$ cat src/rtl/mem_bus_arbiter_pkg.sv
// Shared types and defaults for the data-memory bus arbiter.
//   arb_state_t : who owns the memory port (nobody, CPU or DMA/IO)
//   side_t      : identifies a requester, used for the round-robin memory
//   AW_DEF/DW_DEF : default address and data widths
package mem_bus_arbiter_pkg;

  localparam int AW_DEF = 8;
  localparam int DW_DEF = 8;

  typedef enum logic [1:0] {
    ARB_IDLE = 2'd0,
    ARB_CPU  = 2'd1,
    ARB_DMA  = 2'd2
  } arb_state_t;

  typedef enum logic {
    SIDE_CPU = 1'b0,
    SIDE_DMA = 1'b1
  } side_t;

endpackage

$ cat src/rtl/mem_bus_arbiter_mem_port_mux.sv
// Combinational owner-select of the memory command.
//   cpu_sel / dma_sel        : a transfer for that requester happens this cycle
//                              (at most one is high)
//   cpu_* / dma_* (we, addr, wdata) : requester command inputs
//   mem_en, mem_we, mem_addr, mem_wdata : command to the memory; all zero
//                              when no transfer happens
module mem_port_mux
  import mem_bus_arbiter_pkg::*;
#(
  parameter int AW = AW_DEF,
  parameter int DW = DW_DEF
) (
  input  logic          cpu_sel,
  input  logic          cpu_we,
  input  logic [AW-1:0] cpu_addr,
  input  logic [DW-1:0] cpu_wdata,
  input  logic          dma_sel,
  input  logic          dma_we,
  input  logic [AW-1:0] dma_addr,
  input  logic [DW-1:0] dma_wdata,
  output logic          mem_en,
  output logic          mem_we,
  output logic [AW-1:0] mem_addr,
  output logic [DW-1:0] mem_wdata
);

  // Idle bus is driven to zero so the memory never sees a stale address.
  always_comb begin
    mem_en    = 1'b0;
    mem_we    = 1'b0;
    mem_addr  = '0;
    mem_wdata = '0;
    if (cpu_sel) begin
      mem_en    = 1'b1;
      mem_we    = cpu_we;
      mem_addr  = cpu_addr;
      mem_wdata = cpu_wdata;
    end else if (dma_sel) begin
      mem_en    = 1'b1;
      mem_we    = dma_we;
      mem_addr  = dma_addr;
      mem_wdata = dma_wdata;
    end
  end

endmodule

$ cat src/rtl/mem_bus_arbiter.sv
// Shares the single-port data memory between the CPU control path and a
// DMA/IO requester. Registered grant FSM with round-robin or CPU-priority
// tie-break, bounded tenure while the other side waits, and a one-cycle
// read-valid strobe routed back to whichever requester issued the read.
//   clk, rst_n                 : clock, synchronous active-low reset
//   cpu_req/we/addr/wdata      : CPU command, held until transferred
//   cpu_gnt, cpu_rvalid, cpu_rdata : CPU grant, read strobe, read data
//   dma_*                      : same roles for the DMA/IO requester
//   mem_en/we/addr/wdata       : memory command (zero when no transfer)
//   mem_rdata                  : memory read data, valid one cycle after a read
module mem_bus_arbiter
  import mem_bus_arbiter_pkg::*;
#(
  parameter int AW           = AW_DEF,
  parameter int DW           = DW_DEF,
  parameter int MAX_HOLD     = 4,
  parameter int CPU_PRIORITY = 0
) (
  input  logic          clk,
  input  logic          rst_n,
  input  logic          cpu_req,
  input  logic          cpu_we,
  input  logic [AW-1:0] cpu_addr,
  input  logic [DW-1:0] cpu_wdata,
  output logic          cpu_gnt,
  output logic          cpu_rvalid,
  output logic [DW-1:0] cpu_rdata,
  input  logic          dma_req,
  input  logic          dma_we,
  input  logic [AW-1:0] dma_addr,
  input  logic [DW-1:0] dma_wdata,
  output logic          dma_gnt,
  output logic          dma_rvalid,
  output logic [DW-1:0] dma_rdata,
  output logic          mem_en,
  output logic          mem_we,
  output logic [AW-1:0] mem_addr,
  output logic [DW-1:0] mem_wdata,
  input  logic [DW-1:0] mem_rdata
);

  localparam int HW = $clog2(MAX_HOLD + 1);
  localparam logic [HW-1:0] HOLD_LAST = HW'(MAX_HOLD - 1);

  arb_state_t    state, state_nxt;
  logic [HW-1:0] hold_cnt;
  side_t         rr_last;
  logic          cpu_rd_tag, dma_rd_tag;
  logic          cpu_xfer, dma_xfer;
  logic          hold_done;

  // Grants come straight from the state register, so no req->gnt path exists.
  assign cpu_gnt  = (state == ARB_CPU);
  assign dma_gnt  = (state == ARB_DMA);
  assign cpu_xfer = cpu_gnt & cpu_req;
  assign dma_xfer = dma_gnt & dma_req;

  // The current transfer is the last one of this tenure if the other side waits.
  assign hold_done = (hold_cnt == HOLD_LAST);

  assign cpu_rvalid = cpu_rd_tag;
  assign dma_rvalid = dma_rd_tag;
  assign cpu_rdata  = mem_rdata;
  assign dma_rdata  = mem_rdata;

  mem_port_mux #(.AW(AW), .DW(DW)) u_mux (
    .cpu_sel   (cpu_xfer),
    .cpu_we    (cpu_we),
    .cpu_addr  (cpu_addr),
    .cpu_wdata (cpu_wdata),
    .dma_sel   (dma_xfer),
    .dma_we    (dma_we),
    .dma_addr  (dma_addr),
    .dma_wdata (dma_wdata),
    .mem_en    (mem_en),
    .mem_we    (mem_we),
    .mem_addr  (mem_addr),
    .mem_wdata (mem_wdata)
  );

  // Next owner: a dropped request hands over directly to a waiting side, and
  // a held request yields only once its tenure budget is spent.
  always_comb begin
    state_nxt = state;
    unique case (state)
      ARB_IDLE: begin
        if (cpu_req && dma_req) begin
          if (CPU_PRIORITY != 0 || rr_last == SIDE_DMA) state_nxt = ARB_CPU;
          else                                          state_nxt = ARB_DMA;
        end else if (cpu_req) begin
          state_nxt = ARB_CPU;
        end else if (dma_req) begin
          state_nxt = ARB_DMA;
        end
      end
      ARB_CPU: begin
        if (!cpu_req)                    state_nxt = dma_req ? ARB_DMA : ARB_IDLE;
        else if (dma_req && hold_done)   state_nxt = ARB_DMA;
      end
      ARB_DMA: begin
        if (!dma_req)                    state_nxt = cpu_req ? ARB_CPU : ARB_IDLE;
        else if (cpu_req && hold_done)   state_nxt = ARB_CPU;
      end
      default: state_nxt = ARB_IDLE;
    endcase
  end

  // Owner, tenure counter, round-robin memory and read-return tags. The tags
  // record which side issued a read so the strobe follows the issuer even if
  // ownership changes on the same edge.
  always_ff @(posedge clk) begin
    if (!rst_n) begin
      state      <= ARB_IDLE;
      hold_cnt   <= '0;
      rr_last    <= SIDE_DMA;
      cpu_rd_tag <= 1'b0;
      dma_rd_tag <= 1'b0;
    end else begin
      state      <= state_nxt;
      cpu_rd_tag <= cpu_xfer & ~cpu_we;
      dma_rd_tag <= dma_xfer & ~dma_we;
      if (state_nxt != state)
        hold_cnt <= '0;
      else if ((cpu_xfer || dma_xfer) && !hold_done)
        hold_cnt <= hold_cnt + HW'(1);
      if (state_nxt != state && state_nxt == ARB_CPU) rr_last <= SIDE_CPU;
      if (state_nxt != state && state_nxt == ARB_DMA) rr_last <= SIDE_DMA;
    end
  end

endmodule

$ cat config.mk
export PLATFORM = ihp-sg13g2
export DESIGN_NAME = mem_bus_arbiter
export DESIGN_NICKNAME = d
export VERILOG_FILES = /design/src/rtl/mem_bus_arbiter_pkg.sv /design/src/rtl/mem_bus_arbiter_mem_port_mux.sv /design/src/rtl/mem_bus_arbiter.sv
export SDC_FILE = /design/constraint.sdc
export NUM_CORES = 1
export LEC_CHECK = 0
export BUFFER_PORTS_ARGS = -buffer_cell sg13g2_buf_2
export CAP_MARGIN = 20
export CORE_AREA = 35 35 98 101
export DETAILED_ROUTE_END_ITERATION = 16
export DIE_AREA = 0 0 133 136
export PLACE_DENSITY = 0.76
export RECOVER_POWER = 100
export SETUP_SLACK_MARGIN = 0.15
export SYNTH_ARGS = -nofsm -noshare
export SYNTH_HDL_FRONTEND = slang
export SYNTH_HIERARCHICAL = 1
export SYNTH_SLANG_ARGS = --single-unit
$ cat constraint.sdc
create_clock -name clk -period 1.3 [get_ports clk]
set_clock_uncertainty 0.2 [all_clocks]
set_input_delay 0.13 -clock clk [delete_from_list [all_inputs] [get_ports clk]]
set_output_delay 0.13 -clock clk [all_outputs]
set_load 0.01 [all_outputs]
==> results.md, run 1 <==
### Outcome
- status: complete, but fails checks
- failing checks: negative setup slack

### Global routing
- pin count of the biggest net entering global routing: 9
- total track usage: 3.98%
- first-pass GRT wire length: 7640 um
- number of antenna violations at the first check in global routing: 0
- vias in the first global route: 1,076
- Congestion Overflow GR: 0

### Critical path
- Register-to-Register Path Depth: 6
- worst stage delay on the critical path: 0.21 ns
- Critical Path Sink Type: output port
- slowest stage cell on the critical path: dfrbpq_2
- critical-path cell list: nand3b_1, inv_1, nand2b_2, buf_4, o21ai_1, buf_2
- largest driver fanout on the critical path: 8
- buffer and inverter count on the worst path: 3
- setup slack of the worst register-to-register path: 0.10 ns
- R2R Path End: hold_cnt[1]$_SDFFE_PP0P_
- Worst Path Required: 0.97 ns
- Critical Setup Path Class: flop to output port
- CP delay by family, top: buffers and inverters
- startpoint of the most critical register-to-register path: state[1]$_SDFF_PN0_
- data arrival time of the critical path: 0.97 ns
- Startpoint Class: flop

### Floorplanning
- horizontal die dimension: 133 um
- die outline area: 18,100 um2
- Die Ht: 136 um
- total number of placement rows: 16
- number of well taps: 0
- I/O pin total: 84
- starting density of the core: 41.0%
- Std-Cell Core Area: 3800 um2

### Pwr
- share of total power in sequential cells: 55.2%
- switching pwr: 147 uW
- PwrDens: 282 nW/um2
- static leakage: 0.115 uW
- relative contribution of the clock network to total power: 16.1%
- share of power burned in combinational logic: 28.8%
- internal power consumption: 483 uW
- proportion of total power due to net switching: 23.4%
- Worst IR Drop VDD: 0.00255 V

### Place
- global placer's final weighted congestion: 0.619
- Detailed Place HPWL: 4770 um
- Port Buffers: 59
- pre-CTS setup slack: 0.0577 ns
- placement-stage cell area: 1960 um2

### Routing
- residual antenna-violating net count after detailed routing: 0
- detailed-route wire length per cell: 26.1 um
- first drt pass iteration count: 4
- Starting DRT DRC Count: 39
- total routed wirelength: 5540 um
- final routed DRC violation total: 0
- total number of vias: 1,079
- detailed-route vias per instance: 5.09

### Timing
- setup total negative slack: -0.00279 ns
- period utilisation layout: 100%
- actual transition at the worst max-transition pin: 0.195 ns
- RSZ-0062 raised after global routing: true
- Worst slew margin: 92.2%
- number of endpoints with negative hold slack in the final report: 0
- Min Clock Period, post-route: 1.30 ns
- total setup violations reported at the end of the flow: 1
- Worst Setup Slack, final: -0.00279 ns
- number of max-fanout violations in the final report: 0
- total count of max-transition violations in the final report: 0
- highest attainable clock frequency: 768 MHz

### Final layout
- number of nets at the end of the flow: 260
- multi-input logic area: 749 um2
- finished layout cell area: 2240 um2
- diode insertion count for antenna repair: 0
- synthesis-to-finish area growth: 43.5%
- Sequential cell area: 396 um2
- share of post-route cells with drive strength above 1: 35.4%
- fill count: 212

### CTS
- clock tree from TritonCTS: built
- root buf cell: buf_2
- clock insertion delay at the later pin of the skew report: 0.15 ns
- Clock H-tree levels: 1
- TritonCTS sink count: 8
- number of buffers added by the clock tree synthesis step: 3
- Clock Path Buffers: 2
- Worst-path clk slew: 0.05 ns

### Yosys
- count of distinct cell types in the synthesized netlist: 23
- top post-synthesis cells by count: inv_1 (28), o21ai_1 (23), nand2_1 (21)
- cell taking the most area after synthesis: dfrbpq_1
- number of cells produced by synthesis: 140
- commonest register cell after synthesis: dfrbpq_1
- Synth top area share: 25.1%
- cells taking the most area after synthesis: dfrbpq_1 (25%), o21ai_1 (13%), inv_1 (9.8%), nand2_1 (9.8%), buf_1 (7.9%)
- share of the yosys chip area belonging to registers: 25.1%
- total number of yosys warnings: 4
- synthesized area per cell: 11.1 um2
- number of flip-flops and latches in the synthesized netlist: 8
- library cell with the highest instance count after synthesis: inv_1
- Post-Synthesis Cell Area: 1560 um2

### Min path
- end point of the worst hold path: state[1]$_SDFF_PN0_
- Hold Path Origin: rst_n
- Hold Path Cell Cnt: 5
- class of the tightest hold or removal check: input port to flop

### Job
- # Max-Cap Violations: 0

==> flip-flops by register name (all words and copies together), names as in the netlist <==
register    cells
rr_last         1
hold_cnt        3
cpu_rvalid      1
dma_rvalid      1
state           2
==> power by group through the flow <==
stage | registers, uW | logic, uW | clock network [uW]
2_1_floorplan | 350 | 103 | 0
3_3_place_gp | 352 | 147 | 0
3_5_place_dp | 352 | 152 | 0
4_1_cts | 347 | 176 | 105
5_1_grt | 348 | 197 | 116
6_report | 348 | 181 | 101
==> kinds of logic after synthesis <==
family / Yosys count / synth area share [%]
AO/OA/AOI/OAI: 34 / 21.2
buffers and inverters: 50 / 26.6
flip-flops: 8 / 25.1
other: 1 / 0.465
AND/OR/NAND/NOR: 46 / 25.5
multiplexers: 1 / 1.16
==> per-layer routing <==
| layer | global-route usage [%] | vias up | wire, um |
|---|---|---|---|
| Metal2 | 9.48 | 471 | 2850 |
| Metal1 | - | 572 | - |
| Metal5 | 0 | - | 0 |
| Metal4 | 0.127 | 0 | 180 |
| Metal3 | 6.66 | 36 | 2510 |
==> cells in the final DEF, fill, tap and decap left out, types with 3 or more instances in the layout <==
cell type | Yosys | final
a21oi_1 | 5 | 5
and4_1 | 3 | 3
buf_1 | 17 | 11
buf_2 | 0 | 64
buf_8 | 4 | 4
dfrbpq_1 | 8 | 6
dlygate4sd3_1 | 0 | 6
inv_1 | 28 | 27
nand2_1 | 21 | 21
nand3b_1 | 3 | 3
nor2_1 | 9 | 8
o21ai_1 | 23 | 23
tiehi | 1 | 8
==> final cells by class <==
type                       instances  area share (%)
inverter                          28            6.89
sequential                         8            17.7
timing repair buffer              84            38.2
multi-input combinational         81            33.5
clock buffer                       3            1.22
tie                                8            2.59
==> tightest hold or removal path, cell delays in order <==
cell and delay (ns):
buf_2 0.07, inv_1 0.06, nor2_1 0.05, o21ai_1 0.04, a21oi_1 0.03
==> how the worst max path moves through the flow <==
stage,cells after the start,end,start
finish,6,mem_addr[7],state[0]$_SDFF_PN0_
global route,6,mem_addr[7],state[0]$_SDFF_PN0_
CTS,6,mem_wdata[3],state[0]$_SDFF_PN0_
detailed placement,7,mem_addr[7],state[1]$_SDFF_PN0_
global placement,7,mem_wdata[0],state[1]$_SDFF_PN0_
floorplan,8,mem_addr[0],state[1]$_SDFF_PN0_
==> through the flow <==
step | power [uW] | hold slack [ns] | instances | utilization [%]
global placement | 499 | 0.0601 | 193 | 51.5
floorplan | 453 | -0.0141 | 147 | -
global route | 662 | 0.0601 | 212 | 58.9
CTS | 628 | 0.0558 | 212 | 58.3
finish | 631 | 0.0530 | 212 | 58.9
detailed placement | 504 | 0.0595 | 193 | 51.5
==> timing repair <==
action,4_1_cts,5_1_grt
setup buffers,10,0
gates cloned,0,0
gates resized for setup,11,5
hold buffers,6,0
endpoints found under the setup margin,22,23
endpoints found under the hold margin,3,0
pin swaps,4,1
No activity file was read; power rests on OpenSTA's default activity.
==> inputs of run 2 (changes only) <==
--- a/config.mk
+++ b/config.mk
@@ -10,10 +10,10 @@
 export CORE_AREA = 35 35 98 101
 export DETAILED_ROUTE_END_ITERATION = 16
 export DIE_AREA = 0 0 133 136
-export PLACE_DENSITY = 0.76
+export MAX_ROUTING_LAYER = Metal4
+export PLACE_DENSITY = 0.72
 export RECOVER_POWER = 100
 export SETUP_SLACK_MARGIN = 0.15
 export SYNTH_ARGS = -nofsm -noshare
 export SYNTH_HDL_FRONTEND = slang
-export SYNTH_HIERARCHICAL = 1
 export SYNTH_SLANG_ARGS = --single-unit
==> results.md, run 2 <==
### Final layout
- diode insertion count for antenna repair: 0
- number of nets at the end of the flow: 248
- synthesis-to-finish area growth: 52.9%
- fill count: 239
- most common cell after layout, fill and taps aside: buf_2
- commonest cells after routing, fill and taps aside: buf_2 (56), inv_1 (24), buf_1 (24), a22oi_1 (19), tiehi (8)
- register with the most flip-flops: hold_cnt
- largest registers: hold_cnt x3, state x2
- flip-flop count of the largest register after layout: 3
- share of post-route cells with drive strength above 1: 33.0%

### Critical path
- CP delay by family, top: simple AND/OR/NAND/NOR gates
- Critical Path Sink Type: output port
- critical-path cell list: nor2b_2, and2_2, buf_8, a22oi_1, inv_1, buf_1
- worst stage delay on the critical path: 0.21 ns
- data arrival time of the critical path: 0.91 ns
- Critical Setup Path Class: flop to output port
- buffer and inverter count on the worst path: 3
- slowest stage cell on the critical path: dfrbpq_2
- largest driver fanout on the critical path: 8
- Worst Path Required: 0.97 ns
- Startpoint Class: flop

### Global routing
- vias in the first global route: 969
- total track usage: 5.44%
- first-pass GRT wire length: 7430 um
- Congestion Overflow GR: 0
- pin count of the biggest net entering global routing: 9
- number of antenna violations at the first check in global routing: 0

### Place
- Detailed Place HPWL: 4640 um
- global placer's final weighted congestion: 0.805
- Port Buffers: 59

### Routing
- total number of vias: 1,068
- detailed-route wire length per cell: 27.8 um
- residual antenna-violating net count after detailed routing: 0
- detailed-route vias per instance: 5.34
- Starting DRT DRC Count: 88
- first drt pass iteration count: 4
- final routed DRC violation total: 0
- total routed wirelength: 5570 um

### Timing
- setup total negative slack: 0 ns
- Min Clock Period, post-route: 1.24 ns
- number of max-fanout violations in the final report: 0
- number of endpoints with negative hold slack in the final report: 0
- period utilisation layout: 95.2%
- actual transition at the worst max-transition pin: 0.197 ns
- total setup violations reported at the end of the flow: 0
- total count of max-transition violations in the final report: 0
- Worst slew margin: 92.1%
- RSZ-0062 raised after global routing: true
- highest attainable clock frequency: 808 MHz

### Floorplanning
- total number of placement rows: 16
- number of well taps: 0
- Std-Cell Core Area: 3800 um2
- Die Ht: 136 um
- starting density of the core: 37.7%
- I/O pin total: 84
- horizontal die dimension: 133 um
- die outline area: 18,100 um2

### CTS
- Clock H-tree levels: 1
- Clock Path Buffers: 2
- clock insertion delay at the later pin of the skew report: 0.15 ns
- Worst-path clk slew: 0.05 ns
- number of buffers added by the clock tree synthesis step: 3
- clock tree from TritonCTS: built
- root buf cell: buf_2
- TritonCTS sink count: 8

### Yosys
- library cell with the highest instance count after synthesis: inv_1
- total number of yosys warnings: 1
- Synth top area share: 27.4%
- count of distinct cell types in the synthesized netlist: 24
- share of the yosys chip area belonging to registers: 27.4%
- commonest register cell after synthesis: dfrbpq_1
- top post-synthesis cells by count: inv_1 (24), a22oi_1 (19), buf_1 (17)
- cells taking the most area after synthesis: dfrbpq_1 (27%), a22oi_1 (14%), inv_1 (9.1%), buf_1 (8.6%), a21o_1 (4.4%)
- number of flip-flops and latches in the synthesized netlist: 8
- synthesized area per cell: 11.4 um2
- cell taking the most area after synthesis: dfrbpq_1
- number of cells produced by synthesis: 126
- Post-Synthesis Cell Area: 1430 um2

### Pwr
- total chip power: 625 uW
- PwrDens: 285 nW/um2
- static leakage: 0.113 uW
- Worst IR Drop VDD: 0.00136 V

### Min path
- class of the tightest hold or removal check: input port to output port

### Job
- # Max-Cap Violations: 0

### Outcome
- status: completed

-- run 2: cell types whose count changed after synthesis, sizes merged, moves of 3 or more --
cell and change:
a22oi +17, and2 +3, nand2 -16, nor2 -6, inv -4, o21ai -17, a21o +3, nor2b +3
-- run 2: kinds of logic after synthesis --
family	Yosys count	share of synthesized area, %
AOI/OAI and AO/OA	34	25.5
DFF	8	27.4
other	1	0.507
buffers and inverters	47	22.5
and+or+nand+nor	36	24.1
-- run 2: power breakdown --
group | switching, uW | internal [uW]
Clock | 54.6 | 45.7
Combinational | 82.1 | 97.2
Sequential | 6.07 | 339
-- run 2: routing by layer --
layer,wire length [um],GRT usage (%)
Metal5,0,-
Metal2,2770,9.43
Metal3,2510,6.49
Metal4,293,0.101
-- run 2: path summary, 6_finish.rpt --
kind                                               start  depth (start not counted)                        to  slack [ns]
worst max-delay path                 state[0]$_SDFF_PN0_                          6               mem_addr[5]        0.06
worst max register to register       state[0]$_SDFF_PN0_                          7      rr_last$_SDFFE_PP1P_        0.09
worst min-delay path                        mem_rdata[4]                          0              cpu_rdata[4]        0.06
worst min register to register  hold_cnt[2]$_SDFFE_PP0P_                          2  hold_cnt[2]$_SDFFE_PP0P_        0.13
-- run 2: layout make-up --
cell class / count / area (um2) / share of cell area, %
clock buffers: 3 / 27.2 / 1.24
inverters: 24 / 131 / 5.96
multi-input cells: 70 / 728 / 33.2
flip-flops and latches: 8 / 394 / 18.0
tie cells: 8 / 58.1 / 2.65
repair buffers: 87 / 855 / 39.0
-- run 2: through the flow --
step	worst slack, ns	hold slack (ns)	area (um2)	util [%]	instances
after detailed placement	0.0887	0.0601	1910	50.1	180
final	0.0629	0.0600	2190	57.6	200
after floorplan	0.155	-0.0113	1480	-	133
after global routing	0.00841	0.0601	2190	57.6	200
after CTS	0.0788	0.0581	2150	56.6	196
after global placement	0.104	0.0601	1910	50.1	180
-- run 2: what timing repair did --
| item | CTS | global route |
|---|---|---|
| setup buffers | 8 | 4 |
| hold buffers | 5 | 0 |
| endpoints found under the hold margin | 3 | 0 |
| pin swaps | 18 | 4 |
| resized for setup | 19 | 8 |
| endpoints found under the setup margin | 23 | 23 |
==> inputs of run 3 (changes only) <==
--- a/config.mk
+++ b/config.mk
@@ -5,13 +5,13 @@
 export SDC_FILE = /design/constraint.sdc
 export NUM_CORES = 1
 export LEC_CHECK = 0
-export BUFFER_PORTS_ARGS = -buffer_cell sg13g2_buf_2
 export CAP_MARGIN = 20
 export CORE_AREA = 35 35 98 101
 export DETAILED_ROUTE_END_ITERATION = 16
 export DIE_AREA = 0 0 133 136
+export DONT_BUFFER_PORTS = 1
 export MAX_ROUTING_LAYER = Metal4
-export PLACE_DENSITY = 0.72
+export PLACE_DENSITY = 0.47
 export RECOVER_POWER = 100
 export SETUP_SLACK_MARGIN = 0.15
 export SYNTH_ARGS = -nofsm -noshare
==> results.md, run 3 (synthesis gave the netlist of run 2 again) <==
### Outcome
- status: completed

### Pwr
- total chip power: 568 uW
- proportion of total power due to net switching: 22.6%
- Worst IR Drop VDD: 0.00230 V
- switching pwr: 128 uW
- PwrDens: 345 nW/um2
- share of total power in sequential cells: 61.0%
- static leakage: 0.143 uW
- relative contribution of the clock network to total power: 18.1%
- share of power burned in combinational logic: 20.9%
- internal power consumption: 439 uW

### Place
- number of cells after detailed placement: 121
- Detailed Place HPWL: 4030 um
- Port Buffers: 0
- global placer's final weighted congestion: 0.780

### Critical path
- Startpoint Class: flop
- Critical Path Sink Type: output port
- Register-to-Register Path Depth: 5
- CP startpoint: state[1]$_SDFF_PN0_
- data arrival time of the critical path: 0.88 ns
- destination of the critical timing path: mem_addr[1]
- Critical Setup Path Class: flop to output port
- setup slack of the worst register-to-register path: 0.13 ns
- largest driver fanout on the critical path: 8
- startpoint of the most critical register-to-register path: state[0]$_SDFF_PN0_
- Worst Path Required: 0.97 ns
- R2R Path End: hold_cnt[2]$_SDFFE_PP0P_

### CTS
- Worst-path clk slew: 0.06 ns
- Clock Path Buffers: 2
- clock tree from TritonCTS: built
- number of buffers added by the clock tree synthesis step: 3
- Clock H-tree levels: 1
- root buf cell: buf_2
- TritonCTS sink count: 8
- clock insertion delay at the later pin of the skew report: 0.16 ns

### Final layout
- register with the most flip-flops: hold_cnt
- commonest cells after routing, fill and taps aside: a22oi_1 (19), inv_1 (12), inv_2 (12), buf_1 (9), tiehi (8)
- Finished Layout Cells: 134
- diode insertion count for antenna repair: 0
- share of post-route cells with drive strength above 1: 20.1%
- most common cell after layout, fill and taps aside: a22oi_1
- flip-flop count of the largest register after layout: 3
- number of nets at the end of the flow: 182
- fill count: 244
- share of the core filled with cells in the final layout: 43.3%
- synthesis-to-finish area growth: 14.9%
- largest registers: hold_cnt x3, state x2

### Routing
- final routed DRC violation total: 0
- first drt pass iteration count: 4
- wire length the detailed router placed on Metal2: 2000 um
- routed length on Metal4: 68 um
- detailed-route wire length per cell: 35.1 um
- residual antenna-violating net count after detailed routing: 0
- total routed wirelength: 4700 um
- detailed-route vias per instance: 6.01
- routed wl Metal3: 2630 um
- total number of vias: 806
- Starting DRT DRC Count: 55

### Floorplanning
- die outline area: 18,100 um2
- Die Ht: 136 um
- starting density of the core: 37.7%
- Std-Cell Core Area: 3800 um2
- I/O pin total: 84
- number of well taps: 0
- horizontal die dimension: 133 um
- total number of placement rows: 16

### Timing
- Min Clock Period, post-route: 1.21 ns
- number of endpoints with negative hold slack in the final report: 0
- Worst slew margin: 94.5%
- number of max-fanout violations in the final report: 0
- RSZ-0062 raised after global routing: true
- actual transition at the worst max-transition pin: 0.139 ns
- highest attainable clock frequency: 829 MHz
- total setup violations reported at the end of the flow: 0
- period utilisation layout: 92.8%
- setup total negative slack: 0 ns
- total count of max-transition violations in the final report: 0

### Min path
- Hold Path Cell Cnt: 3
- class of the tightest hold or removal check: input port to flop

### Global routing
- total track usage: 4.89%
- first-pass GRT wire length: 6630 um
- number of antenna violations at the first check in global routing: 0
- vias in the first global route: 848
- Congestion Overflow GR: 0
- pin count of the biggest net entering global routing: 9

### Job
- # Max-Cap Violations: 0

## run 3: cell count changes in the layout (fill, tap and decap cells not counted), moves of 12 or more
cell,previous run,this run
buf_1,24,9
inv_1,24,12
inv_2,0,12
buf_2,56,4
## run 3: worst min-delay path by stage
stage,endpoint,start
6_report,dma_rvalid$_SDFF_PN0_,dma_req
4_1_cts,dma_rvalid$_SDFF_PN0_,dma_req
3_3_place_gp,cpu_rvalid$_SDFF_PN0_,cpu_we
2_1_floorplan,cpu_rvalid$_SDFF_PN0_,cpu_we
5_1_grt,dma_rvalid$_SDFF_PN0_,dma_req
3_5_place_dp,cpu_rvalid$_SDFF_PN0_,cpu_we
## run 3: power by group through the flow
stage                     registers [uW]  logic, uW  clock network, uW
after floorplan                      348       89.7                  0
after global placement               351       89.2                  0
after detailed placement             351       88.9                  0
after CTS                            347        119                107
after global routing                 346        131                118
final                                346        119                103
## run 3: metal layers
| layer | vias to the layer above | GRT usage (%) | part of all wire, % |
|---|---|---|---|
| Metal5 | - | - | 0 |
| Metal4 | 0 | 0.177 | 1.4 |
| Metal3 | 31 | 7.00 | 56 |
| Metal2 | 353 | 6.87 | 43 |
| Metal1 | 422 | - | - |
## run 3: layout make-up
cell class	instances	area [um2]	area share, %
clock buffers	3	27.2	1.65
inverters	24	152	9.25
multi-input cells	70	735	44.6
flip-flops and latches	8	394	23.9
tie cells	8	58.1	3.52
repair buffers	21	281	17.1
## run 3: metrics by stage
step,setup slack (ns),area [um2],hold WS (ns)
2_1_floorplan,0.155,1480,-0.0113
3_3_place_gp,0.0757,1370,-0.00785
3_5_place_dp,0.0896,1370,-0.00730
4_1_cts,0.135,1650,0.00996
5_1_grt,0.0314,1650,0.0342
6_report,0.0942,1650,0.0210
## run 3: worst max-delay path, stage by stage (launching register included)
cell and delay (ns):
dfrbpq_1 0.25, and3_1 0.21, buf_8 0.11, a22oi_1 0.07
inv_1 0.08
## run 3: what timing repair did
item,in CTS,in global routing
pin swaps,16,5
endpoints found under the hold margin,5,0
endpoints found under the setup margin,21,23
hold buffers,6,0
resized for setup,37,7
setup buffers,4,0
